`src/rtl/uart_rx_deframer.sv`:
```
// 8N1 asynchronous receiver: synchronises and oversamples RxD, majority-filters the samples,
// rejects start-bit glitches and delivers each byte as a one-cycle strobe or a framing error.
module uart_rx_deframer #(
  parameter int unsigned ClkFrequency = 25000000,
  parameter int unsigned Baud         = 115200,
  parameter int unsigned Oversampling = 16
) (
  input  logic       clk,
  input  logic       Rst,
  input  logic       RxD,
  output logic [7:0] RxD_data,
  output logic       RxD_data_ready,
  output logic       RxD_frame_err,
  output logic       RxD_idle
);

  localparam int unsigned TickDiv =
      (ClkFrequency + (Baud * Oversampling) / 2) / (Baud * Oversampling);
  localparam int unsigned TickW = (TickDiv > 1) ? $clog2(TickDiv) : 1;
  localparam int unsigned SampW = (Oversampling > 1) ? $clog2(Oversampling) : 1;

  localparam logic [TickW-1:0] TickLast = TickW'(TickDiv - 1);
  localparam logic [SampW-1:0] SampMid  = SampW'(Oversampling / 2 - 1);
  localparam logic [SampW-1:0] SampLast = SampW'(Oversampling - 1);

  if (TickDiv < 2) begin : gBadTickDiv
    $error("uart_rx_deframer: TickDiv must be at least 2");
  end
  if (Oversampling != 8 && Oversampling != 16) begin : gBadOversampling
    $error("uart_rx_deframer: Oversampling must be 8 or 16");
  end

  typedef enum logic [2:0] {
    StIdle,
    StStart,
    StData,
    StStop,
    StBreak
  } stateT;

  stateT            stateQ, stateD;
  logic             rxdMetaQ, rxdSyncQ;
  logic [2:0]       filtQ;
  logic             filtPrevQ;
  logic [TickW-1:0] tickCntQ, tickCntD;
  logic [SampW-1:0] sampleCntQ, sampleCntD;
  logic [2:0]       bitIdxQ, bitIdxD;
  logic [7:0]       shiftQ, shiftD;
  logic [7:0]       dataQ, dataD;
  logic             readyQ, readyD;
  logic             frameErrQ, frameErrD;
  logic             tick, tickClr;
  logic             filtBit, fallEdge;

  // Two-flop synchroniser: RxD is asynchronous to clk.
  always_ff @(posedge clk or negedge Rst) begin
    if (!Rst) begin
      rxdMetaQ <= 1'b1;
      rxdSyncQ <= 1'b1;
    end else begin
      rxdMetaQ <= RxD;
      rxdSyncQ <= rxdMetaQ;
    end
  end

  assign tick = (tickCntQ == TickLast);

  always_comb begin
    tickCntD = tickCntQ + 1'b1;
    if (tickClr || tick) begin
      tickCntD = '0;
    end
  end

  assign filtBit  = (filtQ[0] & filtQ[1]) | (filtQ[0] & filtQ[2]) | (filtQ[1] & filtQ[2]);
  assign fallEdge = filtPrevQ & ~filtBit;

  always_ff @(posedge clk or negedge Rst) begin
    if (!Rst) begin
      tickCntQ  <= '0;
      filtQ     <= 3'b111;
      filtPrevQ <= 1'b1;
    end else begin
      tickCntQ  <= tickCntD;
      filtPrevQ <= filtBit;
      if (tick) begin
        filtQ <= {filtQ[1:0], rxdSyncQ};
      end
    end
  end

  always_comb begin
    stateD     = stateQ;
    sampleCntD = tick ? sampleCntQ + 1'b1 : sampleCntQ;
    bitIdxD    = bitIdxQ;
    shiftD     = shiftQ;
    dataD      = dataQ;
    readyD     = 1'b0;
    frameErrD  = 1'b0;
    tickClr    = 1'b0;

    unique case (stateQ)
      StIdle: begin
        // Re-phase the tick generator to the start edge so mid-bit samples line up.
        if (fallEdge) begin
          stateD     = StStart;
          sampleCntD = '0;
          tickClr    = 1'b1;
        end
      end
      StStart: begin
        if (tick && sampleCntQ == SampMid) begin
          sampleCntD = '0;
          if (!filtBit) begin
            stateD  = StData;
            bitIdxD = 3'd0;
          end else begin
            stateD = StIdle;
          end
        end
      end
      StData: begin
        if (tick && sampleCntQ == SampLast) begin
          shiftD  = {filtBit, shiftQ[7:1]};
          bitIdxD = bitIdxQ + 3'd1;
          if (bitIdxQ == 3'd7) begin
            stateD = StStop;
          end
        end
      end
      StStop: begin
        // Leaving at mid-stop leaves half a bit to catch a back-to-back start edge.
        if (tick && sampleCntQ == SampLast) begin
          if (filtBit) begin
            dataD  = shiftQ;
            readyD = 1'b1;
            stateD = StIdle;
          end else begin
            frameErrD = 1'b1;
            stateD    = StBreak;
          end
        end
      end
      StBreak: begin
        if (filtBit) begin
          stateD = StIdle;
        end
      end
      default: begin
        stateD = StIdle;
      end
    endcase
  end

  always_ff @(posedge clk or negedge Rst) begin
    if (!Rst) begin
      stateQ     <= StIdle;
      sampleCntQ <= '0;
      bitIdxQ    <= 3'd0;
      shiftQ     <= 8'h00;
      dataQ      <= 8'h00;
      readyQ     <= 1'b0;
      frameErrQ  <= 1'b0;
    end else begin
      stateQ     <= stateD;
      sampleCntQ <= sampleCntD;
      bitIdxQ    <= bitIdxD;
      shiftQ     <= shiftD;
      dataQ      <= dataD;
      readyQ     <= readyD;
      frameErrQ  <= frameErrD;
    end
  end

  assign RxD_data       = dataQ;
  assign RxD_data_ready = readyQ;
  assign RxD_frame_err  = frameErrQ;
  assign RxD_idle       = (stateQ == StIdle) && filtBit;

endmodule
```
`config.mk`:
```
export PLATFORM = ihp-sg13g2
export DESIGN_NAME = uart_rx_deframer
export DESIGN_NICKNAME = d
export VERILOG_FILES = /design/src/rtl/uart_rx_deframer.sv
export SDC_FILE = /design/constraint.sdc
export NUM_CORES = 1
export LEC_CHECK = 0
export ABC_CLOCK_PERIOD_IN_PS = 3100
export BUFFER_PORTS_ARGS = -buffer_cell sg13g2_buf_2
export CAP_MARGIN = 20
export CORE_MARGIN = 20
export CORE_UTILIZATION = 50
export DETAILED_ROUTE_END_ITERATION = 12
export PLACE_DENSITY = 0.76
export SETUP_SLACK_MARGIN = 0.5
export SYNTH_ARGS = -nofsm -noshare
export SYNTH_HDL_FRONTEND = slang
export SYNTH_SLANG_ARGS = --single-unit
```
`constraint.sdc`:
```
create_clock -name clk -period 3.1 [get_ports clk]
set_input_delay 0.155 -clock clk [delete_from_list [all_inputs] [get_ports clk]]
set_output_delay 0.155 -clock clk [all_outputs]
set_load 0.01 [all_outputs]
```
[Yosys cells after proc, flatten, opt, wreduce, memory -nomap -nowiden]
Cells that the tools add are included.
Cells by class
  add/subtract/negate cells: 3
  $mul: 0
  divide/modulo/power cells: 0
  order comparisons: 0
  eq/ne operators: 15
  shifts and indexed selects: 0
  mux-type cells: 26
  bitwise operators: 7
  reduce and logical (&&, ||, !) cells: 10
Operators by type and width (number)
  $mux 3: 10
  $mux 4: 4
  $pmux 3 s5: 1
  $ne 2x2->1 const B: 7
  $add 4x1->4 const B: 2
  $eq 4x4->1 const B: 2
  $mux 1: 8
  $pmux 4 s2: 1
  $eq 3x2->1 const B: 2
  $eq 3x3->1 const B: 2
  $pmux 3 s2: 1
  $reduce_and 6->1: 1
  $and 1x1->1: 4
  $eq 4x3->1 const B: 1
  $reduce_and 4->1: 1
  $add 3x1->3 const B: 1
  $eq 3x1->1 const B: 1
  $logic_and 1x1->1: 3
  $logic_not 3->1: 1
  $reduce_and 3->1: 1
  $mux 2: 1
  $or 1x1->1: 2
  $reduce_and 2->1: 1
  $reduce_bool 2->1: 1
  other kinds (2): 2
Word-level totals
  flip-flop bits (word level): 38
  bits in latches: 0
  memory bits (writable): 0
  bits in read-only memories: 0
  input port bits: 3
  output and inout bits: 11
  word-level logic and storage cells: 73
  memories: 0

[Longest topological paths before layout]
Gate-level depths: netlist of run 1.
  depth after elaboration: 9
  gate-level depth with buffers: 7
  mapped depth without buffers: 5

[Least setup slack after synthesis of run 1]
Ideal clock, no wire load.
  path type: register to register
  start: reg sampleCntQ[3]
  end: reg dataQ[0], in the netlist RxD_data[0]
  library setup time: 122 ps
  arrival time: 958 ps
  required time: 2978 ps
  setup slack: 2020 ps
  cell stages (with the launch flop): 6
  buffers on the path: 1
  clock period less this slack: 1080 ps
  path through: dfrbpq_1 -> nand4_1 -> nor3_1 -> and4_1 -> buf_4 -> mux2_1
Between the ends
  cells in the longest elaborated chain, start to end: 3
Ends and longest elaborated chain
  start, declared: RTL line 46  | logic [SampW-1:0] sampleCntQ, sampleCntD;
  start signal, assigned: RTL line 166  | sampleCntQ <= sampleCntD;
  $eq 4x4->1: RTL line 133  | if (tick && sampleCntQ == SampLast) begin
  $logic_and 1x1->1: RTL line 133
  $reduce_and 3->1 (no line)
  end signal, assigned: RTL line 169  | dataQ <= dataD;
  end, declared: RTL line 49  | logic [7:0] dataQ, dataD;
No other way between the ends.
A chain may end at the register's enable or synchronous reset.

[Worst setup path after layout of run 1]
  start: reg sampleCntQ[3]
  end: reg shiftQ[4]
Between the ends
  cells in the longest elaborated chain, start to end: 3
Ends and longest elaborated chain
  $eq 4x4->1: RTL line 123  | if (tick && sampleCntQ == SampLast) begin
  $logic_and 1x1->1: RTL line 123
  $reduce_and 2->1 (no line)
  end signal, assigned: RTL line 168  | shiftQ <= shiftD;
  end, declared: RTL line 48  | logic [7:0] shiftQ, shiftD;
No other way between the ends.

==> results of run 1 <==
[worst register-to-register path, stage by stage, from the launching register on]
cell and delay, ps:
dfrbpq_1 270, nand4_1 140, nor3_1 180, nand2_1 290, buf_1 190, mux2_1 160
[final cells by class]
cell class | count | area [sq um]
multi-input combinational | 91 | 1074
clock inverter | 2 | 10.89
inverter | 6 | 32.66
clock buffer | 9 | 130.6
fill | 288 | 2292
sequential | 38 | 1862
timing repair buffer | 22 | 183.3
[Yosys cell counts, drive strengths merged, types with 4 or more instances]
cell / count / share of area
and2: 4 / 0.012
o21ai: 6 / 0.018
inv: 6 / 0.011
nor2: 9 / 0.023
nand2b: 4 / 0.014
xnor2: 4 / 0.019
nand2: 11 / 0.027
and4: 4 / 0.020
nand3: 6 / 0.018
nor3: 6 / 0.018
mux2: 18 / 0.11
buf: 5 / 0.025
dfrbpq: 38 / 0.61
[path summary, 6_finish.rpt]
kind	slack, ps	endpoint	cells past startpoint
max in group asynchronous	2440	sampleCntQ[3]	3
min in group asynchronous	140	sampleCntQ[0]	1
max	1750	shiftQ[4]	5
min reg2reg	200	rxdSyncQ	0
max reg2reg	1750	shiftQ[4]	5
min	40	rxdMetaQ	2
[placed cells by master (no fill, tap or decap), drive strengths merged]
cell type	synthesis	final
a21o	1	1
and2	4	4
dfrbpq	38	38
nand2	11	11
or3	1	1
inv	6	8
or2	1	1
xnor2	4	4
mux2	18	18
nor4	1	1
nand3b	2	2
nor3	6	6
nor2	9	9
nand2b	4	4
a21oi	3	3
nand4	3	3
nor2b	2	2
nand3	6	6
xor2	2	2
and3	1	1
and4	4	4
a221oi	2	2
buf	5	31
o21ai	6	6
[power groups by stage]
stage	sequential, mW	combinational [mW]	clock, mW
floorplan	0.786	0.0999	0
global placement	0.792	0.118	0
detailed placement	0.796	0.122	0
CTS	0.790	0.124	0.218
global route	0.796	0.139	0.235
finish	0.790	0.123	0.213
[logic make-up after synthesis]
family	count (synthesis)	share of synthesized area
compound gates	12	0.04052
xor+xnor	6	0.02861
simple gates	55	0.1746
buf+inv	11	0.03576
flops	38	0.6114
mux	18	0.1091
[per-stage QoR]
| step | instances | instance area (sq um) | power (mW) |
|---|---|---|---|
| after global routing | 168 | 3293 | 1.170 |
| after global placement | 157 | 3152 | 0.9104 |
| final | 168 | 3293 | 1.125 |
| after CTS | 168 | 3293 | 1.132 |
| after floorplan | 140 | 3045 | 0.8856 |
| after detailed placement | 157 | 3152 | 0.9177 |
[per-layer routing]
metal | share of wire | wire length, um | track usage | vias to the layer above
Metal1 | - | - | - | 574
Metal2 | 0.55 | 2461 | 0.1188 | 517
Metal3 | 0.44 | 1946 | 0.07189 | 6
Metal4 | 0.0079 | 35 | 0 | 0
Metal5 | 0 | 0 | 0 | -
[state kept, by name (all words and copies together), names as in the netlist, 3 cells and up]
name	flops
RxD_data	8
bitIdxQ	3
filtQ	3
sampleCntQ	4
shiftQ	8
stateQ	3
tickCntQ	4
==> reports/qor.yml, run 1 <==
global_route:
  grt_max_degree: 9
  grt.total_usage: 0.04618
  grt.overflow.total: 0
  grt_pass1_wl_mm: 6.998
  grt_pass1_vias: 1148
  antenna_found_initial: 0
sta:
  finalSetupViolations: 0
  rsz0062_at_grt: "false"
  tightest_slew_ps: 356.8
  max_slew_margin: 0.8577
  timing.final.crit_share: 0.4366
  max_freq_mhz: 738.8
  drv_fanout: 0
  hold_ws_ps: 41.63
  fin_tns_setup_ps: 0
  finalCriticalPeriod_ps: 1354
  hold_viol_final: 0
  drv_slew: 0
  fin_ws_ps: 1746
  fin_worst_skew_ps: 4.700
pwr:
  p_seq_frac: 0.702
  swShare: 0.1858
  power.leakage_nw: 159.3
  p_int_mw: 0.9158
  ir_drop_uv: 2823
  p_comb_frac: 0.109
  p_sw_mw: 0.2091
  p_clk_frac: 0.189
  power_density_nw_per_um2: 341.6
placement:
  port_buffers: 13
  gp_congestion: 0.4726
  place_ws_ps: 1762
  dp_hpwl_mm: 3.134
drt:
  via_per_inst: 6.530
  post_drt_wl_per_cell_um: 26.44
  wl_mm: 4.442
  antenna_left: 0
  drc_errors: 0
  first_pass_iters: 4
  first_iter_violations: 116
  num_vias: 1097
critical_path:
  crit-reg2reg-launch: "sampleCntQ[3]"
  worstSetupStartpoint: "sampleCntQ[3]"
  slowest_delay_ps: 290
  crit_path_cell_trace: "nand4_1 -> nor3_1 -> nand2_1 -> buf_1 -> mux2_1"
  arrival_ps: 1460
  cp-start-kind: "flip-flop"
  crit_path_end_kind: "flip-flop"
  cp.required_ps: 3200
  critPathTopFamily: "simple AND/OR/NAND/NOR gates"
  path_buf_inv: 1
  crit_type: "reg2reg"
  crit_path_top_delay_cell: "nand2_1"
  critPathMaxFanout: 8
clock_network:
  h-tree-depth: 3
  numCtsBuffers: 9
  cts_resized: 0
  clock-sinks: 38
  cts_tree: "done"
  clkTransAtPathRegs_ps: 40
  clockBufferDepth: 2
  clock-root-buffer: "buf_4"
  cts_post_setup_buffers_inserted: 0
  hold_buffers: 0
  clk_latency_ps: 220
synth:
  synth_cells: 140
  ys_types: 31
  syn_area_sq_um: 3045
  synth_warnings: 1
  synth.avg_cell_area_sq_um: 21.75
  ys_seq_elements: 38
  synth_nets: 143
  yosysSeqAreaShare: 0.6114
  synth_ff_type: "dfrbpq_1"
min_path:
  min_from: "RxD"
  hold_class: "in2reg"
layout:
  area_growth_pct: 8.165
  drive_gt1_frac: 0.1786
  diodes: 0
  post-route-util: 0.5897
  nets: 171
floorplanning:
  core.rowCount: 19
  die_area_sq_um: 13930
  die_x_um: 118.0
  die_h_um: 118.0
  ios: 14
  start_util: 0.5452
  nWellTaps: 0
  core_sq_um: 5585
run:
  drv_cap: 0
run_status:
  outcome: "finished clean"
Power figures use the tool's default switching activity.
==> run 2, diff against run 1 <==
ABC_CLOCK_PERIOD_IN_PS = 1200   (was 3100)
PLACE_DENSITY = 0.79   (was 0.76)
clock period = 1.2 ns   (was 3.1 ns; I/O delays follow)
==> run 2 against run 1 <==
Net effect:
- combinational power grew to 5.8 times the previous value
- design area increased by 15%
- core utilization is 8.6 points higher
- routed wire length increased by 19%
- maximum frequency grew 24%
- hold slack better by 41 ps
- global-route usage is 0.87 points higher
- clock skew rose by 2.3 ps
- critical path depth grew 4
- via count is 19% higher
- sequential share of layout area decreased by 6.7 points
- register-to-register slack worse by 1600 ps
- critical path type unchanged
- critical endpoint is now bitIdxQ[2]
- largest cell class unchanged
- largest power group unchanged
==> reports/qor.yml, run 2 (synthesis gave the netlist of run 1 again) <==
run_status:
  outcome: "finished clean"
drt:
  num_vias: 1300  # +19%
  wl_metal2_mm: 2.836  # +15%
  dr_wl_metal4_um: 403  # +1100%
  metal3WireLength_mm: 2.037  # +4.7%
  first_iter_violations: 71  # -39%
  post_drt_wl_per_cell_um: 25.62  # -3.1%
  antenna_left: 0  # unchanged
  drc_errors: 0  # unchanged
  wl_mm: 5.278  # +19%
  via_per_inst: 6.311  # -3.4%
  first_pass_iters: 4  # unchanged
layout:
  nets: 205  # +20%
  post-route-util: 0.6754  # +0.08577
  fin_cells: 206  # +23%
  area_growth_pct: 23.90
  fill_cells: 254  # -12%
  mostFrequentLayoutCell: "buf_1"
  drive_gt1_frac: 0.3010  # +0.1224
  diodes: 0  # unchanged
  final_cell_mix: "buf_1 (32), dfrbpq_1 (29), buf_2 (19)"
sta:
  fin_tns_setup_ps: 0  # unchanged
  finalCriticalPeriod_ps: 1093  # -260.6 ps
  max_freq_mhz: 915.0  # +24%
  max_slew_margin: 0.9122  # +0.05451
  timing.final.crit_share: 0.9108  # +0.4741
  drv_slew: 0  # unchanged
  hold_viol_final: 0  # unchanged
  drv_fanout: 0  # unchanged
  rsz0062_at_grt: "true"
  fin_worst_skew_ps: 7.032  # +2.333 ps
  tightest_slew_ps: 220.1  # -136.7 ps
  finalSetupViolations: 0  # unchanged
critical_path:
  crit_path_cell_trace: "o21ai_1 -> buf_1 -> buf_2 -> buf_2 -> buf_2 -> nand3_1 -> nand4_1 -> nand2_1 -> nand3_1"
  slowest_delay_ps: 200  # -90 ps
  crit-reg2reg-launch: "filtQ[0]"
  crit_path_top_delay_cell: "dfrbpq_2"
  crit_type: "reg2reg"
  reg2reg_depth: 9  # +4
  reg2reg_slack_ps: 110  # -1640 ps
  crit_path_end_kind: "flip-flop"
  cp.required_ps: 1300  # -1900 ps
  critPathMaxFanout: 3  # -5
  arrival_ps: 1190  # -270 ps
  r2r_end: "bitIdxQ[2]"
  cpMostUsedCell: "buf_2"
  worstSetupStartpoint: "filtQ[0]"
  cp-start-kind: "flip-flop"
  endpoint: "bitIdxQ[2]"
global_route:
  grt_pass1_wl_mm: 8.352  # +19%
  antenna_found_initial: 0  # unchanged
  grt.total_usage: 0.05486  # +0.008678
  grt_max_degree: 9  # unchanged
  grt.overflow.total: 0  # unchanged
  grt_pass1_vias: 1354  # +18%
clock_network:
  clock-root-buffer: "buf_4"
  clock-sinks: 38  # unchanged
  numCtsBuffers: 9  # unchanged
  clk_latency_ps: 220  # about the same
  h-tree-depth: 3  # unchanged
  cts_tree: "done"
  clockBufferDepth: 2  # unchanged
  clkTransAtPathRegs_ps: 40  # about the same
pwr:
  power.leakage_nw: 141.5  # -11%
  ir_drop_uv: 8026  # +180%
  power_density_nw_per_um2: 885.3  # +160%
  finalPower_mw: 3.339  # +200%
placement:
  gp_congestion: 0.4694  # -0.68%
  port_buffers: 13  # unchanged
  post-place-cells: 160  # +1.9%
  dp_hpwl_mm: 3.164  # +0.95%
floorplanning:
  ios: 14  # unchanged
  core.rowCount: 19  # unchanged
  start_util: 0.5452  # unchanged
  core_sq_um: 5585  # unchanged
  nWellTaps: 0  # unchanged
  die_x_um: 118.0  # unchanged
  die_area_sq_um: 13930  # unchanged
  die_h_um: 118.0  # unchanged
min_path:
  hold_class: "in2async"
run:
  drv_cap: 0  # unchanged
-- run 2: routing by layer --
metal,GRT usage,share of wire,up-vias
Metal1,-,-,651
Metal2,0.1430,0.54,573
Metal3,0.07779,0.39,74
Metal4,0.008191,0.076,2
Metal5,0,0,-
-- run 2: through the flow --
step	cell area [sq um]	worst slack, ps	hold slack, ps
finish	3772	107.1	82.46
global route	3772	26.97	69.77
CTS	3714	180.8	70.10
detailed placement	3217	100.3	170.4
global placement	3217	148.6	171.5
floorplan	3094	193.3	110.8
-- run 2: where the power goes --
part | switching [mW] | total (mW) | internal, mW
clock network | 0.285 | 0.602 | 0.317
registers | 0.0647 | 2.02 | 1.96
logic | 0.314 | 0.716 | 0.402
total | 0.664 | 3.34 | 2.68
-- run 2: cell type report --
class	instances	area, sq um	share of cell area
clock buffer	13	159.7	0.04233
inverter	6	39.92	0.01058
multi-input combinational	91	1103	0.2924
sequential	38	1878	0.4978
timing repair buffer	56	580.6	0.1539
clock inverter	2	10.89	0.002886
-- run 2: timing repair --
action,4_1_cts,5_1_grt
resized for setup,21,7
endpoints found under the setup margin,37,36
hold endpoints to repair,1,0
setup buffers,29,1
pin swaps,13,9
hold buffers,1,0
-- run 2: how the worst min path moves through the flow --
stage                     from         to  cells after the start  slack [ps]
after CTS                  Rst  filtPrevQ                      1          70
after global routing       Rst  filtPrevQ                      1          70
after detailed placement   RxD   rxdMetaQ                      2         170
after global placement     RxD   rxdMetaQ                      2         170
final                      Rst  filtPrevQ                      1          80
after floorplan            RxD   rxdMetaQ                      1         110
-- run 2: worst max-delay path, delay by kind of cell, from the launching register on --
family | cells | cell delay, ps
buffers and inverters | 4 | 320
and+or+nand+nor | 4 | 390
DFF | 1 | 200
AOI/OAI and AO/OA | 1 | 80
==> run 3, diff against run 2 <==
CTS_BUF_LIST = sg13g2_buf_4 sg13g2_buf_8 sg13g2_buf_16   (was default)
==> run 3 against run 2 <==
Net effect:
- clock power shrank 3%
- cell count shrank 1.5%
- sequential share of layout area grew 0.61 points
- maximum frequency shrank 1.3%
- die area is the same
- power shrank 1.4%
- register-to-register slack is essentially flat
- combinational power shrank 4.2%
- count of clock-buffer cells in the layout shrank 4
- core utilization shrank 0.81 points
- via count grew 1.2%
- critical path type unchanged
==> reports/qor.yml, run 3 (synthesis gave the netlist of run 1 again) <==
layout:
  finish.instance_area_sq_um: 3727  # -1.2%
  nets: 202  # -1.5%
  diodes: 0  # unchanged
  area_growth_pct: 22.41
  post-route-util: 0.6673  # -0.008123
  fill_cells: 258  # +1.6%
  mostFrequentLayoutCell: "dfrbpq_1"
  drive_gt1_frac: 0.3005  # -0.0004783
  final_cell_mix: "dfrbpq_1 (29), buf_1 (25), buf_2 (20)"
pwr:
  ir_drop_uv: 9930  # +24%
  power_density_nw_per_um2: 883.3  # -0.23%
  p_comb_frac: 0.208  # -0.006
  power.leakage_nw: 142.7  # +0.84%
  p_int_mw: 2.633  # -1.6%
  p_clk_frac: 0.178  # -0.002
  p_sw_mw: 0.6590  # -0.69%
  swShare: 0.2002  # +0.001478
  p_seq_frac: 0.614  # +0.009
critical_path:
  crit_path_top_delay_cell: "nand4_1"
  crit_path_cell_trace: "buf_1 -> nand3b_1 -> o21ai_1 -> nand4_1 -> nand2_1 -> nand3_1"
  crit_path_end_kind: "flip-flop"
  arrival_ps: 1210  # +20 ps
  critPathTopFamily: "simple AND/OR/NAND/NOR gates"
  cp.required_ps: 1300  # about the same
  slowest_delay_ps: 220  # +20 ps
  critPathMaxFanout: 8  # +5
  crit_type: "reg2reg"
  path_buf_inv: 1  # -3
  cp-start-kind: "flip-flop"
global_route:
  grt.total_usage: 0.05435  # -0.0005148
  grt_pass1_vias: 1327  # -2.0%
  grt_max_degree: 9  # unchanged
  grt.overflow.total: 0  # unchanged
  grt_pass1_wl_mm: 8.222  # -1.6%
  antenna_found_initial: 0  # unchanged
sta:
  fin_tns_setup_ps: 0  # unchanged
  hold_viol_final: 0  # unchanged
  max_freq_mhz: 903.2  # -1.3%
  max_slew_margin: 0.9107  # -0.001543
  fin_worst_skew_ps: 6.159  # -0.8737 ps
  rsz0062_at_grt: "true"
  drv_slew: 0  # unchanged
  finalSetupViolations: 0  # unchanged
  hold_ws_ps: 74.59  # -7.870 ps
  timing.final.crit_share: 0.9227  # +0.01191
  finalCriticalPeriod_ps: 1107  # +14.29 ps
  drv_fanout: 0  # unchanged
  tightest_slew_ps: 224.0  # +3.869 ps
clock_network:
  clk_latency_ps: 220  # about the same
  clockBufferDepth: 2  # unchanged
  clock-sinks: 38  # unchanged
  numCtsBuffers: 9  # unchanged
  clkTransAtPathRegs_ps: 40  # about the same
  h-tree-depth: 3  # unchanged
  cts_tree: "done"
  clock-root-buffer: "buf_4"
placement:
  dp_hpwl_mm: 3.164  # unchanged
  gp_congestion: 0.4694  # unchanged
  port_buffers: 13  # unchanged
  dpl_cell_area_sq_um: 3217  # unchanged
drt:
  antenna_left: 0  # unchanged
  wl_mm: 5.318  # +0.76%
  post_drt_wl_per_cell_um: 26.20  # +2.2%
  first_pass_iters: 4  # unchanged
  drc_errors: 0  # unchanged
  num_vias: 1315  # +1.2%
  first_iter_violations: 85  # +20%
  via_per_inst: 6.478  # +2.6%
floorplanning:
  die_h_um: 118.0  # unchanged
  start_util: 0.5452  # unchanged
  nWellTaps: 0  # unchanged
  core.rowCount: 19  # unchanged
  core_sq_um: 5585  # unchanged
  die_area_sq_um: 13930  # unchanged
  ios: 14  # unchanged
  die_x_um: 118.0  # unchanged
run_status:
  outcome: "finished clean"
run:
  drv_cap: 0  # unchanged
min_path:
  hold_class: "in2async"
-- run 3: cell count changes in the layout (fill, tap and decap cells not counted) --
cell	delta
and2_1	+1
and2_2	-1
buf_1	-7
buf_2	+1
buf_8	-1
inv_1	+4
-- run 3: area by class of cell --
type,instances,area [sq um],share of cell area
clock buffer,9,130.6,0.03505
timing repair buffer,53,544.3,0.1461
multi-input combinational,91,1101,0.2955
inverter,6,39.92,0.01071
sequential,38,1878,0.5039
clock inverter,6,32.66,0.008763
-- run 3: stage by stage --
| step | power, mW | setup WS (ps) | cells |
|---|---|---|---|
| 2_1_floorplan | 2.356 | 193.3 | 140 |
| 3_3_place_gp | 2.390 | 148.6 | 160 |
| 3_5_place_dp | 2.419 | 100.3 | 160 |
| 4_1_cts | 3.199 | 178.5 | 203 |
| 5_1_grt | 3.405 | 29.16 | 203 |
| 6_report | 3.292 | 92.80 | 203 |
-- run 3: worst paths after layout --
kind                       depth (start not counted)  slack [ps]          to       from
min reg2reg                                        0         200    rxdSyncQ   rxdMetaQ
max in group asynchronous                          2         830   shiftQ[3]        Rst
max reg2reg                                        6          90  bitIdxQ[2]  stateQ[1]
max                                                6          90  bitIdxQ[2]  stateQ[1]
min in group clk                                   0         200    rxdSyncQ   rxdMetaQ
min                                                1          70   filtPrevQ        Rst
-- run 3: per-layer routing --
metal / track usage / wire length (um)
Metal5: 0 / 0
Metal4: 0.005461 / 462
Metal3: 0.07856 / 2093
Metal2: 0.1423 / 2762
-- run 3: power by group through the flow --
stage / clock network [mW] / registers (mW) / logic (mW)
2_1_floorplan: 0 / 2.05 / 0.311
3_3_place_gp: 0 / 2.06 / 0.329
3_5_place_dp: 0 / 2.07 / 0.344
4_1_cts: 0.601 / 2.02 / 0.580
5_1_grt: 0.645 / 2.03 / 0.730
6_report: 0.585 / 2.02 / 0.686
-- run 3: what timing repair did --
| action | in CTS | in global routing |
|---|---|---|
| hold buffers | 1 | 0 |
| hold endpoints to repair | 1 | 0 |
| setup endpoints to repair | 37 | 36 |
| pin swaps | 10 | 7 |
| setup buffers | 27 | 0 |
| resized for setup | 17 | 8 |
